## src/rtl/frame_bram_scheduler.sv

```systemverilog
// Frame BRAM scheduler: shares one single-port frame BRAM between the
// edge-detection engine and the video pixel reader. A frame-level phase
// machine (idle/process/pending/display) decides who owns the port; reads
// return to their requester after exactly two cycles, and video gets a fill
// colour when it is not served from RAM.
// Optional feature: define FRAME_SCHED_ADDR_GUARD_EN to block out-of-range
// accesses (address >= NPIX) and raise a sticky addr_err.
module frame_bram_scheduler #(
  parameter int unsigned   AW   = 19,
  parameter int unsigned   DW   = 8,
  parameter int unsigned   NPIX = 307200,
  parameter logic [DW-1:0] FILL = 8'hFF
) (
  input  logic          clk,
  input  logic          rst,
  input  logic          start,
  input  logic          proc_done,
  input  logic          vid_frame_start,
  input  logic          vid_req,
  input  logic [AW-1:0] vid_addr,
  output logic          vid_rvalid,
  output logic [DW-1:0] vid_rdata,
  input  logic          proc_req,
  input  logic          proc_we,
  input  logic [AW-1:0] proc_addr,
  input  logic [DW-1:0] proc_wdata,
  output logic          proc_gnt,
  output logic          proc_rvalid,
  output logic [DW-1:0] proc_rdata,
  output logic          ram_en,
  output logic          ram_we,
  output logic [AW-1:0] ram_addr,
  output logic [DW-1:0] ram_wdata,
  input  logic [DW-1:0] ram_rdata,
  output logic [1:0]    phase,
  output logic          addr_err
);

  typedef enum logic [1:0] {
    PhIdle = 2'd0,
    PhProc = 2'd1,
    PhPend = 2'd2,
    PhDisp = 2'd3
  } phase_e;

  phase_e phase_q, phase_d;

  logic vid_owns, vid_oob, proc_oob, vid_issue, proc_issue;

  logic          ram_en_d, ram_we_d;
  logic [AW-1:0] ram_addr_d;
  logic [DW-1:0] ram_wdata_d;

  // Two-stage return pipeline; video and engine may both have a read
  // accepted in the same cycle (engine in PROC, video answered with fill).
  logic s1_vid_v, s1_vid_fill, s1_proc_v, s1_proc_fill;
  logic s2_vid_v, s2_vid_fill, s2_proc_v, s2_proc_fill;

  // Phase next-state logic
  always_comb begin
    phase_d = phase_q;
    unique case (phase_q)
      PhIdle: if (start) phase_d = PhProc;
      PhProc: if (proc_done) phase_d = PhDisp;
      PhDisp: if (start) phase_d = vid_frame_start ? PhProc : PhPend;
      PhPend: if (vid_frame_start) phase_d = PhProc;
      default: phase_d = PhIdle;
    endcase
  end

  // Phase state register
  always_ff @(posedge clk) begin
    if (rst) phase_q <= PhIdle;
    else     phase_q <= phase_d;
  end

  assign phase    = phase_q;
  assign vid_owns = (phase_q == PhDisp) || (phase_q == PhPend);
  assign proc_gnt = ~rst & proc_req & ((phase_q == PhProc) | (vid_owns & ~vid_req));

`ifdef FRAME_SCHED_ADDR_GUARD_EN
  localparam logic [AW:0] NpixW = (AW + 1)'(NPIX);

  assign vid_oob  = {1'b0, vid_addr} >= NpixW;
  assign proc_oob = {1'b0, proc_addr} >= NpixW;

  // Sticky out-of-range flag, cleared only by reset
  always_ff @(posedge clk) begin
    if (rst)                                          addr_err <= 1'b0;
    else if ((vid_req & vid_oob) | (proc_gnt & proc_oob)) addr_err <= 1'b1;
  end
`else
  assign vid_oob  = 1'b0;
  assign proc_oob = 1'b0;
  assign addr_err = 1'b0;
`endif

  assign vid_issue  = vid_req & vid_owns & ~vid_oob;
  assign proc_issue = proc_gnt & ~proc_oob;

  // RAM port next-state: at most one of vid_issue/proc_issue is ever set
  always_comb begin
    ram_en_d    = vid_issue | proc_issue;
    ram_we_d    = proc_issue & proc_we;
    ram_addr_d  = '0;
    ram_wdata_d = '0;
    if (vid_issue) begin
      ram_addr_d = vid_addr;
    end else if (proc_issue) begin
      ram_addr_d = proc_addr;
      if (proc_we) ram_wdata_d = proc_wdata;
    end
  end

  // RAM port and return pipeline registers
  always_ff @(posedge clk) begin
    if (rst) begin
      ram_en       <= 1'b0;
      ram_we       <= 1'b0;
      ram_addr     <= '0;
      ram_wdata    <= '0;
      s1_vid_v     <= 1'b0;
      s1_vid_fill  <= 1'b0;
      s1_proc_v    <= 1'b0;
      s1_proc_fill <= 1'b0;
      s2_vid_v     <= 1'b0;
      s2_vid_fill  <= 1'b0;
      s2_proc_v    <= 1'b0;
      s2_proc_fill <= 1'b0;
    end else begin
      ram_en       <= ram_en_d;
      ram_we       <= ram_we_d;
      ram_addr     <= ram_addr_d;
      ram_wdata    <= ram_wdata_d;
      s1_vid_v     <= vid_req;
      s1_vid_fill  <= ~vid_issue;
      s1_proc_v    <= proc_gnt & ~proc_we;
      s1_proc_fill <= proc_oob;
      s2_vid_v     <= s1_vid_v;
      s2_vid_fill  <= s1_vid_fill;
      s2_proc_v    <= s1_proc_v;
      s2_proc_fill <= s1_proc_fill;
    end
  end

  // Return data mux; RAM data is valid in the same cycle as stage 2
  always_comb begin
    vid_rvalid  = s2_vid_v;
    proc_rvalid = s2_proc_v;
    vid_rdata   = '0;
    proc_rdata  = '0;
    if (s2_vid_v)  vid_rdata  = s2_vid_fill  ? FILL : ram_rdata;
    if (s2_proc_v) proc_rdata = s2_proc_fill ? FILL : ram_rdata;
  end

endmodule
```

## config.mk

```make
export PLATFORM = asap7
export DESIGN_NAME = frame_bram_scheduler
export DESIGN_NICKNAME = d
export VERILOG_FILES = /design/src/rtl/frame_bram_scheduler.sv
export SDC_FILE = /design/constraint.sdc
export NUM_CORES = 1
export LEC_CHECK = 0
export ABC_AREA = 1
export BUFFER_PORTS_ARGS = -buffer_cell BUFx2_ASAP7_75t_R
export CORE_MARGIN = 1
export CORE_UTILIZATION = 40
export CORNER = TC
export CTS_CLUSTER_DIAMETER = 15
export DETAILED_ROUTE_END_ITERATION = 16
export PLACE_DENSITY = 0.72
export SYNTH_ARGS = -nofsm -noshare
export SYNTH_HDL_FRONTEND = slang
export SYNTH_SLANG_ARGS = --single-unit
```

## constraint.sdc

```tcl
# times in ps, capacitances in fF
create_clock -name clk -period 460 [get_ports clk]
set_clock_uncertainty 15 [all_clocks]
set_input_delay 23 -clock clk [delete_from_list [all_inputs] [get_ports clk]]
set_output_delay 23 -clock clk [all_outputs]
set_load 2 [all_outputs]
```

; ---- Word-level counts from Yosys, hierarchy flattened
; Index checks and enable logic that the tools add are counted.
[word_totals]
inputBits = 62
output_inout_bits = 51
word_cells = 46
reg_bits = 37
[op_classes]
n_bitwise = 13
n_reduce_logical = 4
mux = 11
n_eq_ne = 7
[ops]
columns = cell, count
row1 = 2-to-1 mux 19 bit, 2
row2 = 2-to-1 mux 8 bit, 3
row3 = 2-to-1 mux 2 bit, 5
row4 = "!= test 2 bit, second input constant", 4
row5 = one-hot mux 2 bit (4 select lines), 1
row6 = bitwise AND 1 bit, 6
row7 = NOT 1 bit, 5
row8 = "equality test 2 bit, second input constant", 2
row9 = AND reduction 4 bit, 1
row10 = OR reduction 4 bit, 1
row11 = "equality test 2 x 1 -> 1 bit, second input constant", 1
row12 = zero test 2 bit, 1
row13 = OR 1 bit, 2
row14 = logical OR 1 bit, 1

; ---- Longest topological paths before layout
; Gate-level depths: netlist of run 1.
[depth]
ltp_word = 7
mapped_depth = 8
depth_no_buf = 7

; ---- Worst setup path after synthesis of run 1
; No wires, ideal clock.
[synth_path]
path_kind = reg2reg
from = register phase_q[1], in the netlist phase[1]
to = register ram_addr[0]
path_buffers = 2
synth_period_minus_slack_ps = 227.5
path_slack_ps = 232.5
stages_incl_launch_ff = 9
setup_time_ps = 21.5
required_time_ps = 423.5
arrival_time_ps = 191.0
cell_sequence = DFFHQNx1 > BUFx12f > INVx6 > OA21x2 > NAND2x2 > INVx4 > BUFx12f > NAND2x2 > AOI21x1
[synth_via]
elab_chain_len = 7
word_cells_on_any_way = 10
classes_between = 3 x eq/ne / 2 x mux / 4 x bitwise / 1 x reduce/logical
[synth_lines]
columns = element, line
row1 = start: declaration, 46  ; phase_e phase_q, phase_d;
row2 = start signal: assignment, 73  ; if (rst) phase_q <= PhIdle;
row3 = start signal: assignment, 74  ; else phase_q <= phase_d;
row4 = equality test 2 bit, 78  ; assign vid_owns = (phase_q == PhDisp) || (phase_q == PhPend);
row5 = logical OR 1 bit, 78
row6 = bitwise AND 1 bit, 79  ; assign proc_gnt = ~rst & proc_req & ((phase_q == PhProc) | (vid_owns & ~vid_req));
row7 = OR 1 bit, 79
row8 = bitwise AND 1 bit, 79
row9 = 2-to-1 mux 19 bit, 109  ; end else if (proc_issue) begin
row10 = 2-to-1 mux 19 bit *, 107  ; if (vid_issue) begin
row11 = end signal: assignment, 133  ; ram_addr <= ram_addr_d;
row12 = end: declaration, 32  ; output logic [AW-1:0] ram_addr,
; Mark *: on every way between the ends. The rest lies on a longest branch, timed or not.
; A chain may end at the register's enable or synchronous reset.

; ---- Worst setup path after layout of run 1
[layout_path]
from = register phase_q[1], in the netlist phase[1]
to = output port proc_gnt
[layout_via]
elab_chain_len = 5
word_cells_on_any_way = 7
classes_between = 3 x eq/ne / 3 x bitwise / 1 x reduce/logical
[layout_lines]
columns = element, line
row1 = equality test 2 bit, 78
row2 = logical OR 1 bit, 78
row3 = bitwise AND 1 bit, 79
row4 = OR 1 bit *, 79
row5 = bitwise AND 1 bit *, 79
row6 = end: declaration, 27  ; output logic proc_gnt,
; Marked as above.

==> results of run 1 <==
==> metrics by stage <==
| step | hold slack [ps] | cell area, um^2 | total power, uW | setup WS (ps) | instances |
|---|---|---|---|---|---|
| 2_1_floorplan | 5.41 | 26.9 | 145 | 233 | 200 |
| 3_3_place_gp | 25.4 | 35.4 | 159 | 161 | 361 |
| 3_5_place_dp | 25.6 | 35.4 | 159 | 156 | 361 |
| 4_1_cts | 1.13 | 43.1 | 218 | 104 | 467 |
| 5_1_grt | 0.0775 | 43.5 | 225 | 94.5 | 472 |
| 6_report | 2.90 | 43.5 | 218 | 106 | 472 |
==> flip-flops by register name (all words and copies together) (netlist names) <==
register	cells
s1_proc_v	1
vid_rvalid	1
ram_wdata	8
phase	2
ram_we	1
s1_vid_v	1
s2_vid_fill	1
s1_vid_fill	1
ram_addr	19
ram_en	1
proc_rvalid	1
==> repair_timing <==
item	4_1_cts	5_1_grt
setup buffers	0	0
hold buffers	98	5
hold endpoints to repair	32	5
gates resized for setup	0	0
==> routing by layer <==
| metal | routed length [um] | part of all wire | vias up |
|---|---|---|---|
| M1 | - | - | 1009 |
| M2 | 184 | 0.29 | 1113 |
| M3 | 332 | 0.52 | 133 |
| M4 | 73 | 0.11 | 64 |
| M5 | 49 | 0.077 | 0 |
| M6 | 0 | 0 | 0 |
| M7 | 0 | 0 | - |
==> cell families (layout without fill, tap and decap cells) <==
kind of cell    count (synthesis)  count (layout)  synth area share
other cells                     1               1           0.00162
compound gates                 34              34             0.141
simple gates                   76              76             0.323
flops                          37              37             0.401
xor+xnor                        1               1           0.00596
buf+inv                        51             263             0.127
==> worst max path at each step <==
stage	from	endpoint	slack [ps]	cells after the start
2_1_floorplan	phase[1]$_SDFFE_PP0P_	ram_addr[0]$_SDFF_PP0_	233	8
4_1_cts	phase[1]$_SDFFE_PP0P_	proc_gnt	104	5
5_1_grt	phase[1]$_SDFFE_PP0P_	proc_gnt	95	5
6_report	phase[1]$_SDFFE_PP0P_	proc_gnt	106	5
3_3_place_gp	rst	proc_gnt	161	5
3_5_place_dp	rst	proc_gnt	156	5
==> worst register-to-register path: cells and delay by family, from the launching register on <==
family / cells / stage delay [ps]
buffers and inverters: 2 / 74
flip-flops: 1 / 100
AO/OA/AOI/OAI: 1 / 15
AND/OR/NAND/NOR: 4 / 91
==> cells in the final DEF (no fill, tap or decap), drive strengths merged <==
cell type,count
OAI21,2
DFFHQN,37
INV,41
NAND3,2
AOI21,21
OR4,1
NOR3,2
XNOR2,1
BUF,222
NAND2,43
NOR2,11
OA21,11
AND3,1
AND2,16
TIELO,1
==> cell type report <==
cell class / count / area [um^2] / share of cell area
timing repair buffer: 215 / 15.7 / 0.361
multi-input combinational: 111 / 12.7 / 0.291
sequential: 37 / 10.8 / 0.248
inverter: 40 / 1.92 / 0.0443
tap: 60 / 1.75 / 0.0402
clock buffer: 7 / 0.554 / 0.0127
clock inverter: 1 / 0.0729 / 0.00168
tie: 1 / 0.0437 / 0.00101
==> power groups by stage <==
stage               clock (uW)  sequential [uW]  combinational, uW
floorplan                    0              107               37.6
detailed placement           0              109               49.5
global placement             0              109               49.2
finish                    49.4              105               63.6
global route              53.5              105               66.7
CTS                       50.2              105               62.8
==> flow_summary.toml, run 1 <==
[status]
outcome = "complete, no violations"

[worst_setup_path]
crit_chain = "INVx6 > OA21x2 > NAND2x2 > INVx4 > BUFx2"
timing.critical_path.buf_inv = 3
crit_arrival_ps = 316
worst_setup_path_start_kind = "register"
crit_family = "buffers and inverters"
r2r_end = "ram_addr[3]$_SDFF_PP0_"
required_ps = 422
slowest_delay_ps = 100
critPathMaxFanout = 20
rrSetupSlack_ps = 155
cp_slowest_cell = "DFFHQNx1"
worstSetupPathType = "register to output pin"
r2r-start = "phase[1]$_SDFFE_PP0P_"
r2r_cells = 7
end_kind = "output pin"

[timing]
slew_headroom = 0.493
setup_violations = 0
final_period_minus_worst_setup_slack_ps = 354
max_freq_mhz = 2820
setup_tns_ps = 0
finalHoldViolations = 0
rsz0062_at_grt = "no"
period_share = 0.770
slew_viol_final = 0
worst_slew_pin_slew_ps = 162

[logic_synthesis]
synth-main-ff-cell = "DFFHQNx1"
synth_area_um2 = 26.9
syn_avg_cell_area_um2 = 0.135
syn_nets = 262
yosysTopAreaCellShare = 0.401
ys_top_cells_by_count = "DFFHQNx1, INVx1, NAND2x1"
yosys-top-cells-area = "DFFHQNx1, NAND2x2, AOI21x1, NAND2x1, INVx1"
ys_types = 25
ys_seq_area_frac = 0.401
synth_top_cell_by_area = "DFFHQNx1"
synth_seq_cells = 37
yosys_warnings = 1
async_reset_ff_frac = 0
synthCells = 200

[route]
drc = 0
wl_per_cell_um = 1.35
drtIter0Drc = 36
vias_per_cell = 4.91
ant_nets = 0
vias = 2319
drt_first_pass_iters = 2
wl_um = 639

[cells_and_area]
drive_above_1_share = 0.670
fin_util = 0.658
n_antenna_cell = 0
final_nets = 473
n_fill_cell = 370
syn2layout_area_growth_pct = 61.5

[power_and_ir_drop]
switching_share = 0.306
ir_drop_mv = 1.47
switchingPower_uw = 66.8
power.density_mw_per_mm2 = 5020
p_leak_uw = 0.0425
clkPwrFrac = 0.227
internal-power_uw = 151
combPwrFrac = 0.292
pwr-share-seq = 0.482

[clock_tree]
clkLatencyLatePin_ps = 52
cts-root-buf = "BUFx2"
clk_pin_slew_ps = 33
h-tree-depth = 2
numCtsBuffers = 5
clk_path_buf_depth = 2
cts_tree = "built"
cts.sinks = 37

[global_route]
grt_util_all_layers = 0.0783
grt_pass1_vias = 2516
grt_overflow = 0
grt_pass1_wl_um = 1020
use_m2 = 0.131
grt_max_degree = 27
m4_usage = 0.0357
grtUsagem3 = 0.175
grt-busiest-layer = "M3"

[hold_path]
min_to = "phase[0]$_SDFFE_PP0P_"
min_path_type = "primary input to register"
hp-start = "start"
hold_path_depth = 5

[die]
io_pins = 113
dieHeight_um = 10.2
core-area_um2 = 66.0
die_x_um = 10.2
rows = 30
initial_core_util = 0.408
die-area_um2 = 104

[run]
cap_violations = 0

[placed_design]
portBuffers = 111
gp_congestion = 0.524
hpwl_um = 432
(Power assumes the default switching activity.)
==> run 2, diff against run 1 <==
- PLACE_DENSITY: 0.72 -> 0.75
- clock period: 460 -> 300 ps (I/O delays scaled with it)
==> run 2 against run 1 <==
  * Core utilization is 5.8 points higher
  * Design area rose by 8.8%
  * Via count up 10%
  * Global-route usage about the same
  * Worst hold slack got worse by 2.7 ps
  * Die area stayed put
  * Cell count rose by 9.7%
  * Register-to-register slack got worse by 140 ps
==> flow_summary.toml, run 2 (synthesis results as in run 1) <==
[route]
vias = 2550
drtIter0Drc = 9
ant_nets = 0
wl_per_cell_um = 1.37
drt_first_pass_iters = 2
wl_um = 708
vias_per_cell = 4.92
drc = 0

[die]
dieHeight_um = 10.2
initial_core_util = 0.408
core-area_um2 = 66.0
die_x_um = 10.2
io_pins = 113
die-area_um2 = 104
rows = 30

[worst_setup_path]
end_kind = "register"
crit_arrival_ps = 311
slowest_delay_ps = 83
required_ps = 326
worst_setup_path_start_kind = "register"
timing.critical_path.buf_inv = 4
cp_slowest_cell = "DFFHQNx2"
crit_family = "buffers and inverters"
critPathMaxFanout = 10
worstSetupPathType = "register to register"
crit_chain = "INVx6 > OA21x2 > NAND2x2 > INVx4 > NAND2x2 > BUFx2 > AOI21x1 > BUFx2"

[clock_tree]
clkLatencyLatePin_ps = 52
clk_path_buf_depth = 2
numCtsBuffers = 5
cts_tree = "built"
cts-root-buf = "BUFx2"
cts.sinks = 37
h-tree-depth = 2
clk_pin_slew_ps = 36

[timing]
period_share = 0.951
final_period_minus_worst_setup_slack_ps = 285
rsz0062_at_grt = "no"
finalHoldViolations = 0
holdWs_ps = 0.194
slew_viol_final = 0
worst_slew_pin_slew_ps = 111
setup_violations = 0
max_freq_mhz = 3500
slew_headroom = 0.655
setup_tns_ps = 0

[power_and_ir_drop]
ir_drop_mv = 2.30
p_leak_uw = 0.0486
power.density_mw_per_mm2 = 7810

[cells_and_area]
layout_commonest_cell = "BUFx2"
final_nets = 519
syn2layout_area_growth_pct = 75.7
stdcell_area_um2 = 47.3
largest_register_ffs = 19
top_register = "ram_addr"
n_fill_cell = 356
layout_common_cells = "BUFx2, INVx1, DFFHQNx1"
drive_above_1_share = 0.705
n_antenna_cell = 0

[global_route]
grt_pass1_vias = 2512
grt_max_degree = 26
grt_pass1_wl_um = 1020
grt_util_all_layers = 0.0786
grt_overflow = 0

[status]
outcome = "complete, no violations"

[placed_design]
hpwl_um = 434
gp_congestion = 0.506
placed_area_um2 = 35.6
portBuffers = 111

[hold_path]
min_path_type = "primary input to register"

[run]
cap_violations = 0
-- run 2: cell types whose count changed in the layout (fill, tap and decap cells not counted) --
cell / before / now
DFFHQNx2: 0 / 1
BUFx3: 1 / 8
INVx8: 0 / 1
BUFx10: 0 / 2
BUFx2: 220 / 257
DFFHQNx1: 37 / 36
BUFx4f: 1 / 0
BUFx6f: 0 / 1
INVx3: 1 / 0
-- run 2: area by class of cell --
| type | instances | area, um^2 | share of cell area |
|---|---|---|---|
| tie cells | 1 | 0.0437 | 0.000924 |
| flip-flops and latches | 37 | 10.8 | 0.228 |
| inverters | 40 | 1.98 | 0.0419 |
| repair buffers | 260 | 19.1 | 0.404 |
| clock buffers | 8 | 0.846 | 0.0179 |
| well taps | 60 | 1.75 | 0.0370 |
| multi-input cells | 111 | 12.7 | 0.268 |
| repair inverters | 1 | 0.0875 | 0.00185 |
-- run 2: layer usage --
metal	vias to the layer above	wire length [um]	GRT usage
M1	1101	-	-
M2	1246	211	0.129
M3	138	364	0.171
M4	65	78	0.0389
M5	0	54	0.0455
M6	0	0	0
M7	-	0	0
-- run 2: what timing repair did --
action	4_1_cts	5_1_grt
resized for setup	5	0
pin swaps	0	1
setup buffers	0	5
gates cloned	1	0
endpoints found under the hold margin	34	22
hold buffers	103	37
endpoints found under the setup margin	1	1
-- run 2: worst paths after layout --
path	depth (start not counted)	endpoint	start	slack (ps)
worst max-delay path	8	ram_addr[11]$_SDFF_PP0_	phase[1]$_SDFFE_PP0P_	15
worst max register to register	8	ram_addr[11]$_SDFF_PP0_	phase[1]$_SDFFE_PP0P_	15
worst min-delay path	5	ram_addr[0]$_SDFF_PP0_	vid_addr[0]	0.2
worst min register to register	1	proc_rvalid$_SDFF_PP0_	s1_proc_v$_SDFF_PP0_	28
-- run 2: stage by stage --
stage	power [uW]	cells	util	worst slack, ps
4_1_cts	358	476	0.668	5.79
3_3_place_gp	245	364	0.539	41.4
2_1_floorplan	222	200	-	72.5
5_1_grt	379	518	0.717	8.55
3_5_place_dp	245	364	0.539	39.3
6_report	370	518	0.717	14.6
-- run 2: worst min-delay path, delay by kind of cell --
kind | cells | cell delay (ps)
AND/OR/NAND/NOR | 1 | 12
buffers and inverters | 3 | 51
AO/OA/AOI/OAI | 1 | 10
-- run 2: power by group --
group	switching (uW)	internal (uW)	leakage, uW	total [uW]
registers	3.86	155	0.00825	159
logic	54.6	58.8	0.0393	113
clock network	48.9	48.1	0.00102	97.0
total	107	262	0.0486	370
==> run 3, diff against run 2 <==
--- a/config.mk
+++ b/config.mk
@@ -14,3 +14,4 @@
 export DETAILED_ROUTE_END_ITERATION = 16
-export PLACE_DENSITY = 0.75
+export GPL_TIMING_DRIVEN = 0
+export PLACE_DENSITY = 0.72
 export SYNTH_ARGS = -nofsm -noshare
==> constraint.sdc (replaced) <==
# times in ps, capacitances in fF
create_clock -name clk -period 330 [get_ports clk]
set_clock_uncertainty 15 [all_clocks]
set_input_delay 16.5 -clock clk [delete_from_list [all_inputs] [get_ports clk]]
set_output_delay 16.5 -clock clk [all_outputs]
set_load 0.5 [all_outputs]
==> run 3 against run 2 <==
  * Cell count shrank 0.19%
  * Sequential power decreased by 9%
  * Clock power down 11%
  * Die area stayed put
  * First-iteration DRC count increased to 2.6 times the previous value
  * Routed wire length decreased by 0.56%
  * Via count decreased by 2.3%
  * Highest routed layer unchanged
  * Sequential share of layout area shrank 0.20 points
==> flow_summary.toml, run 3 (synthesis results as in run 1) <==
[power_and_ir_drop]
power.density_mw_per_mm2 = 6960
p_leak_uw = 0.0497
ir_drop_mv = 2.57
clkPwrFrac = 0.261
combPwrFrac = 0.306
internal-power_uw = 240
switching_share = 0.276
switchingPower_uw = 91.4
pwr-share-seq = 0.433

[hold_path]
min_path_type = "primary input to register"
hold_path_depth = 5
min_to = "s1_vid_v$_SDFF_PP0_"
hp-start = "vid_req"

[worst_setup_path]
rrSetupSlack_ps = 52
critPathMaxFanout = 10
r2r_cells = 10
r2r_end = "ram_addr[7]$_SDFF_PP0_"
cpMostUsedCell = "BUFx12f"
worst_setup_path_start_kind = "register"
cp_slowest_cell = "DFFHQNx1"
end_kind = "output pin"
timing.critical_path.buf_inv = 5
worstSetupPathType = "register to output pin"
crit_arrival_ps = 265
crit_family = "buffers and inverters"
crit_chain = "BUFx12f > INVx6 > OA21x2 > NAND2x2 > INVx4 > BUFx12f > BUFx2"
slowest_delay_ps = 66
required_ps = 299
r2r-start = "phase[1]$_SDFFE_PP0P_"

[placed_design]
portBuffers = 110
hpwl_um = 437
dp_cells = 370
gp_congestion = 0.515
dp_worst_setup_slack_ps = 94.7

[timing]
setup_tns_ps = 0
slew_headroom = 0.791
slew_viol_final = 0
worst_slew_pin_slew_ps = 67.0
final_period_minus_worst_setup_slack_ps = 296
setup_ws_ps = 33.8
rsz0062_at_grt = "no"
max_freq_mhz = 3380
finalHoldViolations = 0
setup_violations = 0
period_share = 0.898

[global_route]
grt_pass1_vias = 2516
grt_max_degree = 12
grt_util_all_layers = 0.0802
grt_pass1_wl_um = 1030
grt_overflow = 0

[route]
vias_per_cell = 4.82
wl_per_cell_um = 1.36
drc = 0
drtIter0Drc = 23
wl_um = 704
ant_nets = 0
drt_first_pass_iters = 3
vias = 2491

[clock_tree]
h-tree-depth = 2
cts_tree = "built"
cts-root-buf = "BUFx2"
clk_pin_slew_ps = 34
clkLatencyLatePin_ps = 52
cts.sinks = 37
numCtsBuffers = 5
cts_setup_buffers = 0
clk_path_buf_depth = 2

[cells_and_area]
syn2layout_area_growth_pct = 77.0
top_register = "ram_addr"
layout_common_cells = "BUFx2, INVx1, DFFHQNx1"
largest_register_ffs = 19
layout.cells.non_filler = 517
final_nets = 518
layout_commonest_cell = "BUFx2"
drive_above_1_share = 0.702
fin_util = 0.722
n_antenna_cell = 0

[die]
die_x_um = 10.2
rows = 30
core-area_um2 = 66.0
die-area_um2 = 104
io_pins = 113
initial_core_util = 0.408
dieHeight_um = 10.2

[status]
outcome = "complete, no violations"

[run]
cap_violations = 0
## run 3: worst max-delay path by stage
stage                     startpoint                 endpoint  slack, ps  cells past startpoint
4_1_cts        phase[1]$_SDFFE_PP0P_                 proc_gnt         31                      7
5_1_grt        phase[1]$_SDFFE_PP0P_                 proc_gnt         25                      7
3_3_place_gp   phase[1]$_SDFFE_PP0P_   ram_addr[7]$_SDFF_PP0_         95                      8
2_1_floorplan  phase[1]$_SDFFE_PP0P_   ram_addr[0]$_SDFF_PP0_        104                      8
3_5_place_dp   phase[1]$_SDFFE_PP0P_  ram_addr[17]$_SDFF_PP0_         95                      8
6_report       phase[1]$_SDFFE_PP0P_                 proc_gnt         34                      7
## run 3: power by group through the flow
stage | logic, uW | clock network, uW | registers [uW]
6_report | 101 | 86.6 | 144
5_1_grt | 106 | 91.4 | 144
3_5_place_dp | 74.9 | 0 | 149
3_3_place_gp | 74.5 | 0 | 149
4_1_cts | 93.0 | 88.3 | 143
2_1_floorplan | 48.0 | 0 | 149
## run 3: tightest hold or removal path: stages
cell and delay (ps):
BUFx2 15, BUFx2 17, BUFx2 17, INVx1 12, NOR2x1 10
## run 3: metrics by stage
stage / hold slack, ps / power (uW) / cell area [um^2]
floorplan: -1.09 / 197 / 26.9
global placement: 17.6 / 224 / 36.7
detailed placement: 18.8 / 224 / 36.7
CTS: -33.9 / 325 / 45.1
global route: 0.181 / 341 / 47.7
finish: 1.41 / 332 / 47.7
## run 3: per-layer routing
| metal | track usage | vias up | routed length [um] |
|---|---|---|---|
| M7 | 0 | - | 0 |
| M5 | 0.0496 | 0 | 57 |
| M2 | 0.127 | 1191 | 204 |
| M1 | - | 1099 | - |
| M3 | 0.178 | 138 | 371 |
| M6 | 0 | 0 | 0 |
| M4 | 0.0365 | 63 | 70 |
## run 3: cell type report
type / instances / area, um^2
multi-input cells: 111 / 12.7
repair buffers: 249 / 18.2
flip-flops and latches: 37 / 10.8
clock buffers: 8 / 0.846
fillers: 349 / 18.4
tie cells: 1 / 0.0437
well taps: 60 / 1.75
inverters: 40 / 1.92
plain buffers: 11 / 1.50
## run 3: repair_timing
action                     in CTS  in global routing
hold endpoints to repair       37                 22
setup endpoints to repair       0                  0
hold buffers                  103                 36
gates resized for setup         0                  0
